File: config.mk
export PLATFORM = asap7
export DESIGN_NAME = ts_packet_framer_flat
export DESIGN_NICKNAME = d
export VERILOG_FILES = /design/src/rtl/ts_packet_framer_if.sv /design/src/rtl/ts_packet_framer.sv /design/src/flat_wrapper.sv
export SDC_FILE = /design/constraint.sdc
export NUM_CORES = 1
export LEC_CHECK = 0
export BUFFER_PORTS_ARGS = -buffer_cell BUFx4_ASAP7_75t_R
export CAP_MARGIN = 5
export CORE_MARGIN = 1.2
export CORE_UTILIZATION = 25
export CORNER = TC
export CTS_CLUSTER_DIAMETER = 15
export DETAILED_ROUTE_END_ITERATION = 10
export SYNTH_ARGS = -nofsm -noshare
export SYNTH_HDL_FRONTEND = slang
export SYNTH_SLANG_ARGS = --single-unit
File: constraint.sdc
# times in ps, capacitances in fF
create_clock -name clk -period 690 [get_ports clk]
set_clock_uncertainty 15 [all_clocks]
set_input_delay 34.5 -clock clk [delete_from_list [all_inputs] [get_ports clk]]
set_output_delay 34.5 -clock clk [all_outputs]
set_load 3 [all_outputs]
File: src/rtl/ts_packet_framer_if.sv
// Byte-stream bundle between the payload source / TS sink and the packet framer.
// Handshake: a payload byte transfers on a clk edge where in_ready=1 and in_valid=1;
// an output byte is valid in the cycle after an edge with out_en=1 (byte_valid=1).
interface ts_packet_framer_if;
    logic       out_en;
    logic       pkt_avail;
    logic       pusi;
    logic [7:0] in_byte;
    logic       in_valid;
    logic       in_ready;
    logic [7:0] byte_out;
    logic       byte_valid;
    logic       pkt_start;
    logic [3:0] cc_out;
    logic       underrun_err;
    logic [1:0] state_dbg;

    modport master (
        output out_en, pkt_avail, pusi, in_byte, in_valid,
        input  in_ready, byte_out, byte_valid, pkt_start, cc_out, underrun_err, state_dbg
    );

    modport slave (
        input  out_en, pkt_avail, pusi, in_byte, in_valid,
        output in_ready, byte_out, byte_valid, pkt_start, cc_out, underrun_err, state_dbg
    );
endinterface

File: src/rtl/ts_packet_framer.sv
// MPEG-2 TS transmit framer: wraps a payload byte stream into 188-byte packets
// with a 4-byte header, optionally filling idle slots with null packets.
module ts_packet_framer #(
    parameter logic [12:0] PID         = 13'h0100,
    parameter bit          NULL_INSERT = 1'b1
) (
    input logic             clk,
    input logic             rst,
    ts_packet_framer_if.slave bus
);
    typedef enum logic [1:0] {
        ST_START   = 2'd0,
        ST_HDR     = 2'd1,
        ST_PAYLOAD = 2'd2
    } state_t;

    state_t     state_q, state_d;
    logic [7:0] idx_q, idx_d;
    logic       is_data_q, is_data_d;
    logic       pusi_q, pusi_d;
    logic [3:0] cc_q, cc_d;
    logic [3:0] cc_out_q, cc_out_d;
    logic [7:0] byte_out_q, byte_out_d;
    logic       byte_valid_q, byte_valid_d;
    logic       pkt_start_q, pkt_start_d;
    logic       underrun_q, underrun_d;

    always_ff @(posedge clk or negedge rst) begin
        if (!rst) begin
            state_q      <= ST_START;
            idx_q        <= 8'd0;
            is_data_q    <= 1'b0;
            pusi_q       <= 1'b0;
            cc_q         <= 4'd0;
            cc_out_q     <= 4'd0;
            byte_out_q   <= 8'h00;
            byte_valid_q <= 1'b0;
            pkt_start_q  <= 1'b0;
            underrun_q   <= 1'b0;
        end else begin
            state_q      <= state_d;
            idx_q        <= idx_d;
            is_data_q    <= is_data_d;
            pusi_q       <= pusi_d;
            cc_q         <= cc_d;
            cc_out_q     <= cc_out_d;
            byte_out_q   <= byte_out_d;
            byte_valid_q <= byte_valid_d;
            pkt_start_q  <= pkt_start_d;
            underrun_q   <= underrun_d;
        end
    end

    always_comb begin
        state_d      = state_q;
        idx_d        = idx_q;
        is_data_d    = is_data_q;
        pusi_d       = pusi_q;
        cc_d         = cc_q;
        cc_out_d     = cc_out_q;
        byte_out_d   = byte_out_q;
        byte_valid_d = 1'b0;
        pkt_start_d  = 1'b0;
        underrun_d   = underrun_q;
        if (bus.out_en) begin
            unique case (state_q)
                ST_START: begin
                    // Without payload and without null insertion the slot stays idle.
                    if (bus.pkt_avail || NULL_INSERT) begin
                        is_data_d    = bus.pkt_avail;
                        pusi_d       = bus.pkt_avail & bus.pusi;
                        byte_out_d   = 8'h47;
                        byte_valid_d = 1'b1;
                        pkt_start_d  = 1'b1;
                        idx_d        = 8'd1;
                        state_d      = ST_HDR;
                    end
                end
                ST_HDR: begin
                    byte_valid_d = 1'b1;
                    idx_d        = idx_q + 8'd1;
                    case (idx_q[1:0])
                        2'd1:    byte_out_d = is_data_q ? {1'b0, pusi_q, 1'b0, PID[12:8]} : 8'h1F;
                        2'd2:    byte_out_d = is_data_q ? PID[7:0] : 8'hFF;
                        default: begin
                            state_d = ST_PAYLOAD;
                            if (is_data_q) begin
                                byte_out_d = {4'b0001, cc_q};
                                cc_out_d   = cc_q;
                                cc_d       = cc_q + 4'd1;
                            end else begin
                                byte_out_d = 8'h10;
                            end
                        end
                    endcase
                end
                ST_PAYLOAD: begin
                    byte_valid_d = 1'b1;
                    if (!is_data_q) begin
                        byte_out_d = 8'hFF;
                    end else if (bus.in_valid) begin
                        byte_out_d = bus.in_byte;
                    end else begin
                        // Stuff 0xFF so the packet keeps its full length.
                        byte_out_d = 8'hFF;
                        underrun_d = 1'b1;
                    end
                    if (idx_q == 8'd187) begin
                        idx_d   = 8'd0;
                        state_d = ST_START;
                    end else begin
                        idx_d = idx_q + 8'd1;
                    end
                end
                default: begin
                    idx_d   = 8'd0;
                    state_d = ST_START;
                end
            endcase
        end
    end

    assign bus.in_ready     = bus.out_en & (state_q == ST_PAYLOAD) & is_data_q;
    assign bus.byte_out     = byte_out_q;
    assign bus.byte_valid   = byte_valid_q;
    assign bus.pkt_start    = pkt_start_q;
    assign bus.cc_out       = cc_out_q;
    assign bus.underrun_err = underrun_q;
    assign bus.state_dbg    = state_q;
endmodule

File: src/flat_wrapper.sv
// flat-port wrapper written by rule: the top's interface ports become plain ports
module ts_packet_framer_flat 
#(
    parameter logic [12:0] PID         = 13'h0100,
    parameter bit          NULL_INSERT = 1'b1
)
  (clk, rst, bus_out_en, bus_pkt_avail, bus_pusi, bus_in_byte, bus_in_valid, bus_in_ready, bus_byte_out, bus_byte_valid, bus_pkt_start, bus_cc_out, bus_underrun_err, bus_state_dbg);
  ts_packet_framer_if bus_i ();
  input logic clk;
  input logic rst;
  input wire logic [$bits(bus_i.out_en)-1:0] bus_out_en;
  input wire logic [$bits(bus_i.pkt_avail)-1:0] bus_pkt_avail;
  input wire logic [$bits(bus_i.pusi)-1:0] bus_pusi;
  input wire logic [$bits(bus_i.in_byte)-1:0] bus_in_byte;
  input wire logic [$bits(bus_i.in_valid)-1:0] bus_in_valid;
  output wire logic [$bits(bus_i.in_ready)-1:0] bus_in_ready;
  output wire logic [$bits(bus_i.byte_out)-1:0] bus_byte_out;
  output wire logic [$bits(bus_i.byte_valid)-1:0] bus_byte_valid;
  output wire logic [$bits(bus_i.pkt_start)-1:0] bus_pkt_start;
  output wire logic [$bits(bus_i.cc_out)-1:0] bus_cc_out;
  output wire logic [$bits(bus_i.underrun_err)-1:0] bus_underrun_err;
  output wire logic [$bits(bus_i.state_dbg)-1:0] bus_state_dbg;
  assign bus_i.out_en = bus_out_en;
  assign bus_i.pkt_avail = bus_pkt_avail;
  assign bus_i.pusi = bus_pusi;
  assign bus_i.in_byte = bus_in_byte;
  assign bus_i.in_valid = bus_in_valid;
  assign bus_in_ready = bus_i.in_ready;
  assign bus_byte_out = bus_i.byte_out;
  assign bus_byte_valid = bus_i.byte_valid;
  assign bus_pkt_start = bus_i.pkt_start;
  assign bus_cc_out = bus_i.cc_out;
  assign bus_underrun_err = bus_i.underrun_err;
  assign bus_state_dbg = bus_i.state_dbg;
  ts_packet_framer #(.PID(PID), .NULL_INSERT(NULL_INSERT)) u_core (.clk(clk), .rst(rst), .bus(bus_i));
endmodule
# After elaboration in Yosys (flattened, before gate mapping)
# Cells that the tools add are included.
# word_totals
in_bits	14
ff_bits	31
output_inout_bits	18
word_cells	49
# op_classes
n_mux	16
addsub	2
reduce_logical	9
bitwise_logic	5
n_eq_ne	7
# op_table
op	n
case mux 8 bit (3 select lines)	2
two-way mux 8 bit	4
case mux 8 bit (2 select lines)	1
adder 8 x 1 -> 8 bit (second input constant)	1
== test 8 bit (second input constant)	1
AND reduction 4 bit	2
two-way mux 7 bit	1
case mux 2 bit (3 select lines)	1
adder 4 x 1 -> 4 bit (second input constant)	1
== test 2 x 1 -> 1 bit (second input constant)	2
== test 2 bit (second input constant)	2
two-way mux 1 bit	4
two-way mux 2 bit	2
two-way mux 4 bit	1
AND reduction 2 bit	2
bitwise AND 1 bit	3
AND reduction 3 bit	1
nonzero test 3 bit	1
OR reduction 3 bit	1
logical NOT 2 bit	1
inequality test 2 x 1 -> 1 bit (second input constant)	1
inequality test 2 bit (second input constant)	1
inverter 1 bit	2
OR reduction 2 bit	1

# Longest topological paths before layout
# Gate-level depths: netlist (run 1).
# depth
word_depth	4
depth_mapped	7

# Worst setup path before layout (run 1)
# OpenSTA, ideal clock, no wires.
# synth_path
path_type	flip-flop to flip-flop
startpoint	register u_core.idx_q[0]
endpoint	register u_core.cc_q[1]
t_arrival_ps	234.2
n_path_buf	1
setup_ps	18.7
slack_ps	422.1
synth_period_minus_slack_ps	267.9
stages_incl_launch_ff	6
required_ps	656.3
cell_sequence	DFFASRHQNx1 -> XOR2x2 -> OR4x1 -> BUFx3 -> OAI21x1 -> AND2x2
# synth_between
elab_chain_cells	4
elab_cells_between_ends	5
cone_classes	eq/ne (2); bitwise (1); reduce/logical (2)
# synth_lines
item	line_no	text
start: declaration	ts_packet_framer.sv:18	logic [7:0] idx_q, idx_d;
start signal: assignment	ts_packet_framer.sv:42	idx_q <= idx_d;
== test 2 x 1 -> 1 bit / == test 2 bit (equally long branches)	ts_packet_framer.sv:82	case (idx_q[1:0])
OR reduction 2 bit (no source line) (*)	-	
inverter 1 bit (no source line) (*)	-	
AND reduction 4 bit (no source line) (*)	-	
end signal: assignment	ts_packet_framer.sv:34	cc_q <= 4'd0;
end signal: assignment	ts_packet_framer.sv:45	cc_q <= cc_d;
end: declaration	ts_packet_framer.sv:21	logic [3:0] cc_q, cc_d;
# Mark *: on every way between the ends. The rest lies on a longest branch, timed or not.
# A chain may end at the register's enable or synchronous reset.

# Final worst setup path (run 1)
# layout_path
startpoint	register u_core.idx_q[0]
endpoint	register u_core.cc_q[3]
# The elaborated chain is that of the path after synthesis.

==> impl_results.md, run 1 <==
* Outcome: finished clean
* WS Path Type: reg2reg
* Leak pwr at 21.2 nW
* Die Ht at 12.3 µm
* H-tree depth at 2
* RSZ-0062 raised after global routing: no
* Crit path launch: u_core.idx_q[0]$_DFFE_PN0P_
* Clock transition at path regs at 29 ps
* Final core occ at between 30% and 40%
* Average wire per standard cell at 1.48 µm
* Synth warn at 1
* Slowest stage cell, crit path: DFFASRHQNx1
* Antenna Diode Count at 0
* Post-Syn Area at 24.3 µm²
* PD cells at 8560 nW/µm²
* Reg2reg setup slack at 375 ps
* Worst-case vdd ir drop at between 2 and 2.5 mV
* Least-Margin Pin Slew at roughly 130 ps
* Core ar. at 92.4 µm²
* Synth async-reset ratio at 100%
* Fin crit share at 45.6%
* Gr ovfl total at 0
* Global-route wire length before repair at 755 µm
* CP endpoint: u_core.cc_q[3]$_DFFE_PN0P_
* Global-route track usage on M3 at 6.60%
* Clk Latency, worst-skew pair at 50 ps
* HPWL Detailed at about 350 µm
* # setup viols final at 0
* Crit. End Element: flip-flop
* Hold Violations, Final at 0
* DR DRC count at 0
* Initial DRT Pass Iterations at 3
* Final net count at 250
* Largest net degree at the start of global routing at 32
* Fraction of the mapped netlist area in compound gates at a little under a fifth
* Fraction of layout cells with a size suffix above 1 at 31.2%
* Grt peak-use layer: M2
* Number of buffers inserted by post-CTS setup repair at 0
* Hold Crit Class: in2reg
* Io pins at 32
* Fill count at 463
* Sink Count at 31
* GRT Util Overall at 3.88%
* Cells after synthesis at 169
* Final WL at 454 µm
* Critical Path Max Stage Delay at roughly 83 ps
* Global Route M2 Usage at a little under a tenth
* Die span in x at 12.3 µm
* Netlist cell types at 31
* CP Launch Type: flip-flop
* Grt M4 use at 1.68%
* Worst path most repeated cell: OR4x1
* Worst Path Max Fanout at 12
* Row count at 35
* CP Data Arrival Time at around 330 ps
* Syn Area/Cell at about 0.14 µm²
* Clock Path Buffers at 2
* Hold Buf Count CTS at 6
* Largest family of logic cells by synthesized area: compound AO/OA/AOI/OAI gates
* Buffers on Ports at 31
* Area grow syn2layout at 29.6%
* Yosys reg bits at 31
* Hold Path Cell Cnt at 4
* Adder-cell share of the synthesized area at 0%
* Total Neg Setup Slack at 0 ps
* Final min period at 315 ps
* WP data required at 709 ps
* Post-cts sizing count at 0
* Slew Limit Fails at 0
* Drt via density at approximately 5.5
* Max Cap Viol at 0
* Sequential area share after synthesis at roughly 48%
* Commonest cells after routing, fill and taps aside: INVx1, BUFx4, DFFASRHQNx1, TIEHIx1
* Vias in the first global route at around 1600
* CTS tree: done
* F_max at around 3.2 GHz
* Post-synthesis xor/xnor area fraction at 4.81%
* Die area at 150 µm²
* Starting Density at 26.3%
* Crit-path cells: XOR2x2, OR4x1, OR4x1, XNOR2x1
* Critical R2R Launch: u_core.idx_q[0]$_DFFE_PN0P_
* DRT iter0 DRCs at between 60 and 70
* Total CTS buffers at 5
* Simple-Gate Fraction of Synth Area at between 10% and 20%
* Post-DRT Antenna Nets at 0
* Worst r2r dst: u_core.cc_q[3]$_DFFE_PN0P_
* Reg2reg path depth at 4
* GPL Wtd Cong at 0.525
* Slew HR at 58.1%
* Synth Flop Type: DFFASRHQNx1
* DR vias at 1684
* Root Buffer: BUFx2
[registers in the layout (all words and copies together) (netlist names)]
signal	count
u_core.bus.byte_out	8
u_core.cc_q	4
u_core.bus.state_dbg	2
u_core.bus.byte_valid	1
u_core.is_data_q	1
u_core.bus.underrun_err	1
u_core.bus.cc_out	4
u_core.idx_q	8
u_core.pusi_q	1
u_core.bus.pkt_start	1
[synthesized netlist by cell type (3+ instances only)]
master / n / area share (%)
BUFx3: 4 / 1.4
BUFx2: 3 / 0.90
OAI21x1: 7 / 3.4
AOI22x1: 3 / 1.8
DFFASRHQNx1: 31 / 48
OA211x2: 4 / 1.9
AND3x1: 9 / 3.2
OR3x1: 8 / 2.9
XNOR2x1: 3 / 2.2
AND2x2: 9 / 3.2
OR4x1: 5 / 2.1
AO21x1: 10 / 3.6
XOR2x2: 3 / 2.0
OA21x2: 6 / 2.5
INVx1: 31 / 5.6
NAND2x1: 12 / 4.3
[report_power, final]
group | switching (mW) | internal, mW
registers | 0.0243 | 0.0790
clock network | 0.0175 | 0.0184
logic | 0.0651 | 0.0648
[area by class of cell]
| cell class | instances | area [µm²] | area share, % |
|---|---|---|---|
| sequential | 31 | 11.8 | 37.4 |
| clock buffer | 8 | 0.787 | 2.50 |
| tie | 31 | 1.36 | 4.31 |
| timing repair buffer | 37 | 3.60 | 11.5 |
| multi-input combinational | 96 | 10.3 | 32.9 |
| tap | 70 | 2.04 | 6.49 |
| inverter | 34 | 1.56 | 4.96 |
[cells by family after synthesis]
| kind of cell | Yosys count |
|---|---|
| AND/OR/NAND/NOR | 50 |
| buffers and inverters | 41 |
| AO/OA/AOI/OAI | 39 |
| flip-flops | 31 |
| XOR/XNOR | 7 |
| other | 1 |
[worst min path at each step]
stage / startpoint / endpoint / slack, ps
after floorplan: rst / u_core.bus.byte_out[0]$_DFFE_PN0P_ / -2
after global placement: rst / u_core.bus.byte_out[0]$_DFFE_PN0P_ / 37
after detailed placement: rst / u_core.bus.byte_out[3]$_DFFE_PN0P_ / 38
after CTS: bus_pusi / u_core.pusi_q$_DFFE_PN0P_ / 1
after global routing: bus_pusi / u_core.pusi_q$_DFFE_PN0P_ / 0.9
final: bus_pusi / u_core.pusi_q$_DFFE_PN0P_ / 3
[per-layer routing]
| layer | wire length, µm | vias up |
|---|---|---|
| M4 | 34 | 17 |
| M5 | 19 | 0 |
| M2 | 197 | 942 |
| M6 | 0 | 0 |
| M1 | - | 661 |
| M7 | 0 | - |
| M3 | 202 | 64 |
[worst max-delay path, delay by kind of cell (launching register included)]
family | cells | cell delay (ps)
simple gates | 2 | 133
xor+xnor | 2 | 65
flops | 1 | 83
[metrics by stage]
stage / power [mW] / cells / instance area (µm²) / setup slack, ps / hold WS, ps
after floorplan: 0.202 / 199 / 25.6 / 422 / -1.66
after global placement: 0.235 / 293 / 30.2 / 379 / 37.3
after detailed placement: 0.236 / 293 / 30.2 / 375 / 37.5
after CTS: 0.272 / 307 / 31.4 / 374 / 0.976
after global routing: 0.281 / 307 / 31.4 / 364 / 0.853
final: 0.269 / 307 / 31.4 / 375 / 2.85
Power figures use the tool's default switching activity.
==> run 2, diff against run 1 <==
Settings changed: ABC_AREA from default to 1.
Clock period 690 ps to 290 ps, I/O delays scaled along.
==> impl_results.md, run 2 <==
* Outcome: finished clean
* Sink Count at 31 (unchanged)
* Final min period at approximately 280 ps
* Seq. cell area at 11.8 µm² (unchanged)
* PD cells at 19900 nW/µm² (+130%)
* Post-DRT Antenna Nets at 0 (unchanged)
* Syn Area/Cell at 0.142 µm² (-1.2%)
* Hold Crit Class: in2reg
* Worst-case vdd ir drop at 6.37 mV (+210%)
* Comb power frac at 56.5% (+8.2 points)
* CP Launch Type: flip-flop
* Die Ht at 12.8 µm (+4.1%)
* Buffers on Ports at 31 (unchanged)
* Area grow syn2layout at 31.8%
* Hold Violations, Final at 0 (unchanged)
* WS Path Type: reg2out
* Post-synth top area share at 43.9% (-4.6 points)
* GRT Util Overall at 4.03% (+0.15 points)
* Fill count at 517 (+12%)
* Leak pwr at 24.2 nW (+14%)
* Crit. End Element: output pin
* Clock power share at 11.4% (-1.9 points)
* Pwr Total at 0.704 mW (+160%)
* CP Data Arrival Time at 246 ps (-88 ps)
* Core ar. at 102 µm² (+11%)
* WP data required at 261 ps (-448 ps)
* Slew Limit Fails at 0 (unchanged)
* Fin crit share at between 90% and 100%
* Least-Margin Pin Slew at 134 ps (+0.0713 ps)
* Worst Path Max Fanout at 5 (-7)
* Sw power at 0.306 mW (+190%)
* Average wire per standard cell at 1.42 µm (-4.1%)
* F_max at 3.63 GHz
* M2 WL at 227 µm (+15%)
* DP Area at 33.1 µm² (+9.4%)
* Fraction of layout cells with a size suffix above 1 at 34.2% (+2.9 points)
* DR vias at 1822 (+8.2%)
* H-tree depth at 2 (unchanged)
* GPL Wtd Cong at 0.535 (+1.9%)
* Clock Path Buffers at 2 (unchanged)
* Footprint of the multi-input gates at 12.4 µm² (+20%)
* Die span in x at 12.8 µm (+4.1%)
* Die area at 163 µm² (+8.4%)
* Final net count at 291 (+16%)
* Io pins at 32 (unchanged)
* Yosys reg bits at 31 (unchanged)
* Final core occ at 34.5% (+0.43 points)
* WL M3 at 218 µm (+7.9%)
* Root Buffer: BUFx2
* Slew HR at 58.0% (about the same)
* HPWL Detailed at 386 µm (+11%)
* Post-Syn Area at 26.8 µm² (+10%)
* Largest net degree at the start of global routing at 32 (unchanged)
* Total CTS buffers at 5 (unchanged)
* Internal at 0.399 mW (+150%)
* Synth warn at 1 (unchanged)
* Sequential group share of total power at 32.1% (-6.3 points)
* Final WL at 499 µm (+9.9%)
* Gr ovfl total at 0 (unchanged)
* Synth Flop Type: DFFASRHQNx1
* Sequential area share after synthesis at 43.9% (-4.6 points)
* Max Cap Viol at 0 (unchanged)
* Synth top cells by count: DFFASRHQNx1, INVx1, NAND2x1
* Starting Density at 26.1% (-0.12 points)
* Sw Ratio at 43.4% (+3.7 points)
* Synth async-reset ratio at 100% (unchanged)
* DR DRC count at 0 (unchanged)
* Initial DRT Pass Iterations at 3 (unchanged)
* Vias in the first global route at 1778 (+9.1%)
* Yosys top cell by area: DFFASRHQNx1
* Cells after synthesis at 189 (+12%)
* CTS tree: done
* Row count at 37 (+5.7%)
* Clock transition at path regs at 30 ps (+2 ps)
* M4 Wirelength at 42 µm (+24%)
* Global-route wire length before repair at 848 µm (+12%)
* Total Neg Setup Slack at 0 ps (unchanged)
* Commonest cells after routing, fill and taps aside: INVx1, BUFx4, DFFASRHQNx1, TIEHIx1, BUFx2
* Drt via density at 5.18 (-5.6%)
* DRT iter0 DRCs at 41 (-35%)
* Antenna Diode Count at 0 (unchanged)
* # setup viols final at 0 (unchanged)
* Clk Latency, worst-skew pair at 51 ps (about the same)
* RSZ-0062 raised after global routing: no
* Fin area at 35.3 µm² (+12%)
* Leading post-synthesis cells by cell area: DFFASRHQNx1, OAI21x1, NAND2x1
* Netlist cell types at 28 (-9.7%)
* WHS at 0.820 ps (-2.03 ps)
==> run 2: cell types whose count changed after synthesis, moves of 4 or more <==
| cell | previous run | this run |
|---|---|---|
| OA211x2 | 4 | 0 |
| OR3x1 | 8 | 4 |
| BUFx3 | 4 | 0 |
| AND3x1 | 9 | 5 |
| NOR2x1 | 1 | 17 |
| AND2x2 | 9 | 3 |
| OR4x1 | 5 | 0 |
| NAND2x2 | 0 | 7 |
| AO21x1 | 10 | 14 |
| NAND2x1 | 12 | 19 |
| AOI21x1 | 1 | 8 |
| OAI21x1 | 7 | 16 |
==> run 2: logic make-up after synthesis <==
family / synth area share [%]
flip-flops: 43.9
buffers and inverters: 9.90
AO/OA/AOI/OAI: 17.7
AND/OR/NAND/NOR: 24.8
XOR/XNOR: 3.59
other: 0.163
==> run 2: layer usage <==
| metal | up-vias | part of all wire, % | global-route usage (%) |
|---|---|---|---|
| M3 | 76 | 44 | 6.97 |
| M1 | 731 | - | - |
| M5 | 0 | 2.2 | 1.10 |
| M7 | - | 0 | 0 |
| M6 | 0 | 0 | 0 |
| M2 | 999 | 45 | 10.2 |
| M4 | 16 | 8.4 | 1.60 |
==> run 2: stage by stage <==
stage,setup slack [ps],cells
global route,2.44,352
detailed placement,19.4,324
global placement,23.7,324
finish,14.7,352
CTS,6.56,351
floorplan,28.4,219
==> run 2: worst max-delay path, stage by stage (launching register included) <==
cell         delay, ps
DFFASRHQNx1         79
INVx5               19
NAND2x2             19
INVx3               17
AND3x1              30
BUFx4               29
==> run 2: power groups by stage <==
stage	clock network (mW)	logic, mW	registers [mW]
2_1_floorplan	0	0.288	0.234
3_3_place_gp	0	0.377	0.231
3_5_place_dp	0	0.380	0.232
4_1_cts	0.0821	0.398	0.227
5_1_grt	0.0864	0.423	0.229
6_report	0.0803	0.398	0.226
==> run 2: worst paths after layout <==
| check | slack (ps) | startpoint | endpoint | cells after the start |
|---|---|---|---|---|
| hold reg to reg | 43 | u_core.bus.byte_out[7]$_DFFE_PN0P_ | u_core.bus.byte_out[7]$_DFFE_PN0P_ | 1 |
| max in group asynchronous | 222 | rst | u_core.bus.state_dbg[0]$_DFFE_PN0P_ | 3 |
| min in group asynchronous | 4 | rst | u_core.bus.byte_out[4]$_DFFE_PN0P_ | 3 |
| setup / recovery | 15 | u_core.bus.state_dbg[1]$_DFFE_PN0P_ | bus_in_ready | 5 |
| hold / removal | 0.8 | bus_in_byte[6] | u_core.bus.byte_out[6]$_DFFE_PN0P_ | 5 |
| setup reg to reg | 17 | u_core.idx_q[0]$_DFFE_PN0P_ | u_core.cc_q[1]$_DFFE_PN0P_ | 8 |
==> run 2: final cells by class <==
class	count	area share, %
inverter	38	5.24
clock buffer	8	2.02
tie	31	3.84
multi-input combinational	114	35.1
sequential	31	33.3
tap	74	6.11
timing repair buffer	56	14.4
==> run 2: timing repair <==
item / 4_1_cts / 5_1_grt
setup endpoints to repair: 1 / 1
gates resized for setup: 1 / 1
hold endpoints to repair: 43 / 0
hold buffers: 18 / 0
setup buffers: 1 / 1
==> run 3, diff against run 2 <==
Settings changed: ABC_AREA 1 to default.
==> impl_results.md, run 3 (synthesis gave the netlist of run 1 again) <==
* DR DRC count at 0 (unchanged)
* WS Path Type: reg2out
* Pwr Total at 0.672 mW (-4.7%)
* Post-DRT Antenna Nets at 0 (unchanged)
* Critical R2R Launch: u_core.bus.state_dbg[1]$_DFFE_PN0P_
* Reg2reg setup slack at 19 ps (+2 ps)
* Clock transition at path regs at 30 ps (about the same)
* Total CTS buffers at 5 (unchanged)
* # setup viols final at 0 (unchanged)
* Worst Path Max Fanout at 5 (unchanged)
* CP Launch Type: flip-flop
* PD cells at 20300 nW/µm² (+2.0%)
* Slowest stage cell, crit path: DFFASRHQNx1
* DRT iter0 DRCs at 38 (-7.3%)
* Commonest cells after routing, fill and taps aside: INVx1, BUFx4, DFFASRHQNx1, TIEHIx1, BUFx2
* Max Cap Viol at 0 (unchanged)
* Worst-case vdd ir drop at 4.46 mV (-30%)
* CTS tree: done
* Critical Path Max Stage Delay at 78 ps (about the same)
* Grt M4 use at 1.92% (+0.32 points)
* Grt peak-use layer: M2
* Hold Crit Class: in2async
* M4 Wirelength at 42 µm (unchanged)
* Largest net degree at the start of global routing at 32 (unchanged)
* Worst r2r dst: u_core.bus.cc_out[1]$_DFFE_PN0P_
* Fraction of layout cells with a size suffix above 1 at 36.6% (+2.4 points)
* Crit-path cells: INVx2, AND2x2, AND3x1, BUFx4
* Average wire per standard cell at 1.45 µm (+2.0%)
* Final min period at 271 ps (-4.09 ps)
* GRT Util Overall at 3.89% (-0.14 points)
* M2 WL at 204 µm (-10%)
* Clk Latency, worst-skew pair at 50 ps (about the same)
* Least-Margin Pin Slew at 135 ps (+0.596 ps)
* DR vias at 1812 (-0.55%)
* Leak pwr at 23.1 nW (-4.6%)
* Fin crit share at 93.5% (-1.4 points)
* Antenna Diode Count at 0 (unchanged)
* WP data required at 261 ps (about the same)
* Row count at 35 (-5.4%)
* Outcome: finished clean
* Die Ht at 12.3 µm (-3.9%)
* Drt via density at 5.54 (+7.1%)
* Crit. End Element: output pin
* H-tree depth at 2 (unchanged)
* Global-route wire length before repair at 756 µm (-11%)
* Global Route M2 Usage at 9.03% (-1.2 points)
* Post-cts sizing count at 0 (-1)
* Buffers on Ports at 31 (unchanged)
* WL M3 at 212 µm (-2.8%)
* Gr ovfl total at 0 (unchanged)
* Initial DRT Pass Iterations at 4 (+1)
* Reg2reg path depth at 6 (-2)
* Io pins at 32 (unchanged)
* Seq. cell area at 11.8 µm² (unchanged)
* Total Neg Setup Slack at 0 ps (unchanged)
* Slew Limit Fails at 0 (unchanged)
* Final WL at 473 µm (-5.2%)
* F_max at 3.69 GHz (+1.5%)
* Final net count at 271 (-6.9%)
* Fill count at 456 (-12%)
* HPWL Detailed at 344 µm (-11%)
* Hold Violations, Final at 0 (unchanged)
* GPL Wtd Cong at 0.548 (+2.5%)
* Core ar. at 92.4 µm² (-9.9%)
* Starting Density at 26.3% (+0.12 points)
* Clock Path Buffers at 2 (unchanged)
* Die area at 150 µm² (-7.7%)
* Area grow syn2layout at 36.1%
* Root Buffer: BUFx2
* Footprint of the multi-input gates at 10.3 µm² (-17%)
* Vias in the first global route at 1653 (-7.0%)
* RSZ-0062 raised after global routing: no
* Global-route track usage on M3 at 7.02% (+0.055 points)
* Sink Count at 31 (unchanged)
* Die span in x at 12.3 µm (-3.9%)
* CP Data Arrival Time at 242 ps (-4 ps)
* Slew HR at 57.9% (-0.19 points)
-- run 3: metrics by stage --
step | instances | setup WS (ps) | instance area, µm² | hold WS [ps] | util (%)
after global routing | 327 | 8.81 | 33.0 | 4.29 | 35.8
after floorplan | 199 | 22.1 | 25.6 | -21.7 | -
after global placement | 298 | 28.9 | 30.6 | 17.2 | 33.2
final | 327 | 18.8 | 33.0 | 6.48 | 35.8
after detailed placement | 298 | 26.1 | 30.6 | 17.3 | 33.2
after CTS | 327 | 18.1 | 33.0 | 6.54 | 35.8
-- run 3: repair_timing --
item | in CTS | in global routing
hold endpoints to repair | 41 | 0
hold buffers | 20 | 0
setup endpoints to repair | 1 | 0
setup buffers | 2 | 0
-- run 3: where the power goes --
group          internal, mW  leakage, nW  switching, mW  total (mW)
logic                 0.178         16.8          0.171       0.349
registers             0.188         5.39         0.0496       0.238
clock network        0.0434        0.887         0.0414      0.0848
total                 0.409         23.1          0.262       0.672
-- run 3: cell type report --
type	count	area share, %
Clock buffer	7	2.25
Inverter	34	4.72
Multi-Input combinational cell	96	31.3
Sequential cell	31	35.6
Tap cell	70	6.18
Tie cell	31	4.11
Timing Repair Buffer	58	15.8
-- run 3: critical path: cells and delay by family, from the launching register on --
family,cells,cell delay (ps)
DFF,1,78
buffers and inverters,2,51
and+or+nand+nor,2,61
-- run 3: how the worst max path moves through the flow --
stage          cells after the start  slack [ps]                           to                                start
3_5_place_dp                       4          26  u_core.idx_q[5]$_DFFE_PN0P_          u_core.idx_q[1]$_DFFE_PN0P_
3_3_place_gp                       4          29  u_core.idx_q[5]$_DFFE_PN0P_          u_core.idx_q[1]$_DFFE_PN0P_
2_1_floorplan                      5          22   u_core.cc_q[1]$_DFFE_PN0P_          u_core.idx_q[0]$_DFFE_PN0P_
6_report                           4          19                 bus_in_ready  u_core.bus.state_dbg[1]$_DFFE_PN0P_
5_1_grt                            4           9                 bus_in_ready  u_core.bus.state_dbg[1]$_DFFE_PN0P_
4_1_cts                            4          18                 bus_in_ready  u_core.bus.state_dbg[1]$_DFFE_PN0P_
-- run 3: layer usage --
layer | part of all wire (%) | vias up
M1 | - | 699
M2 | 43 | 1003
M3 | 45 | 93
M4 | 8.9 | 17
M5 | 2.7 | 0
M6 | 0 | 0
M7 | 0 | -
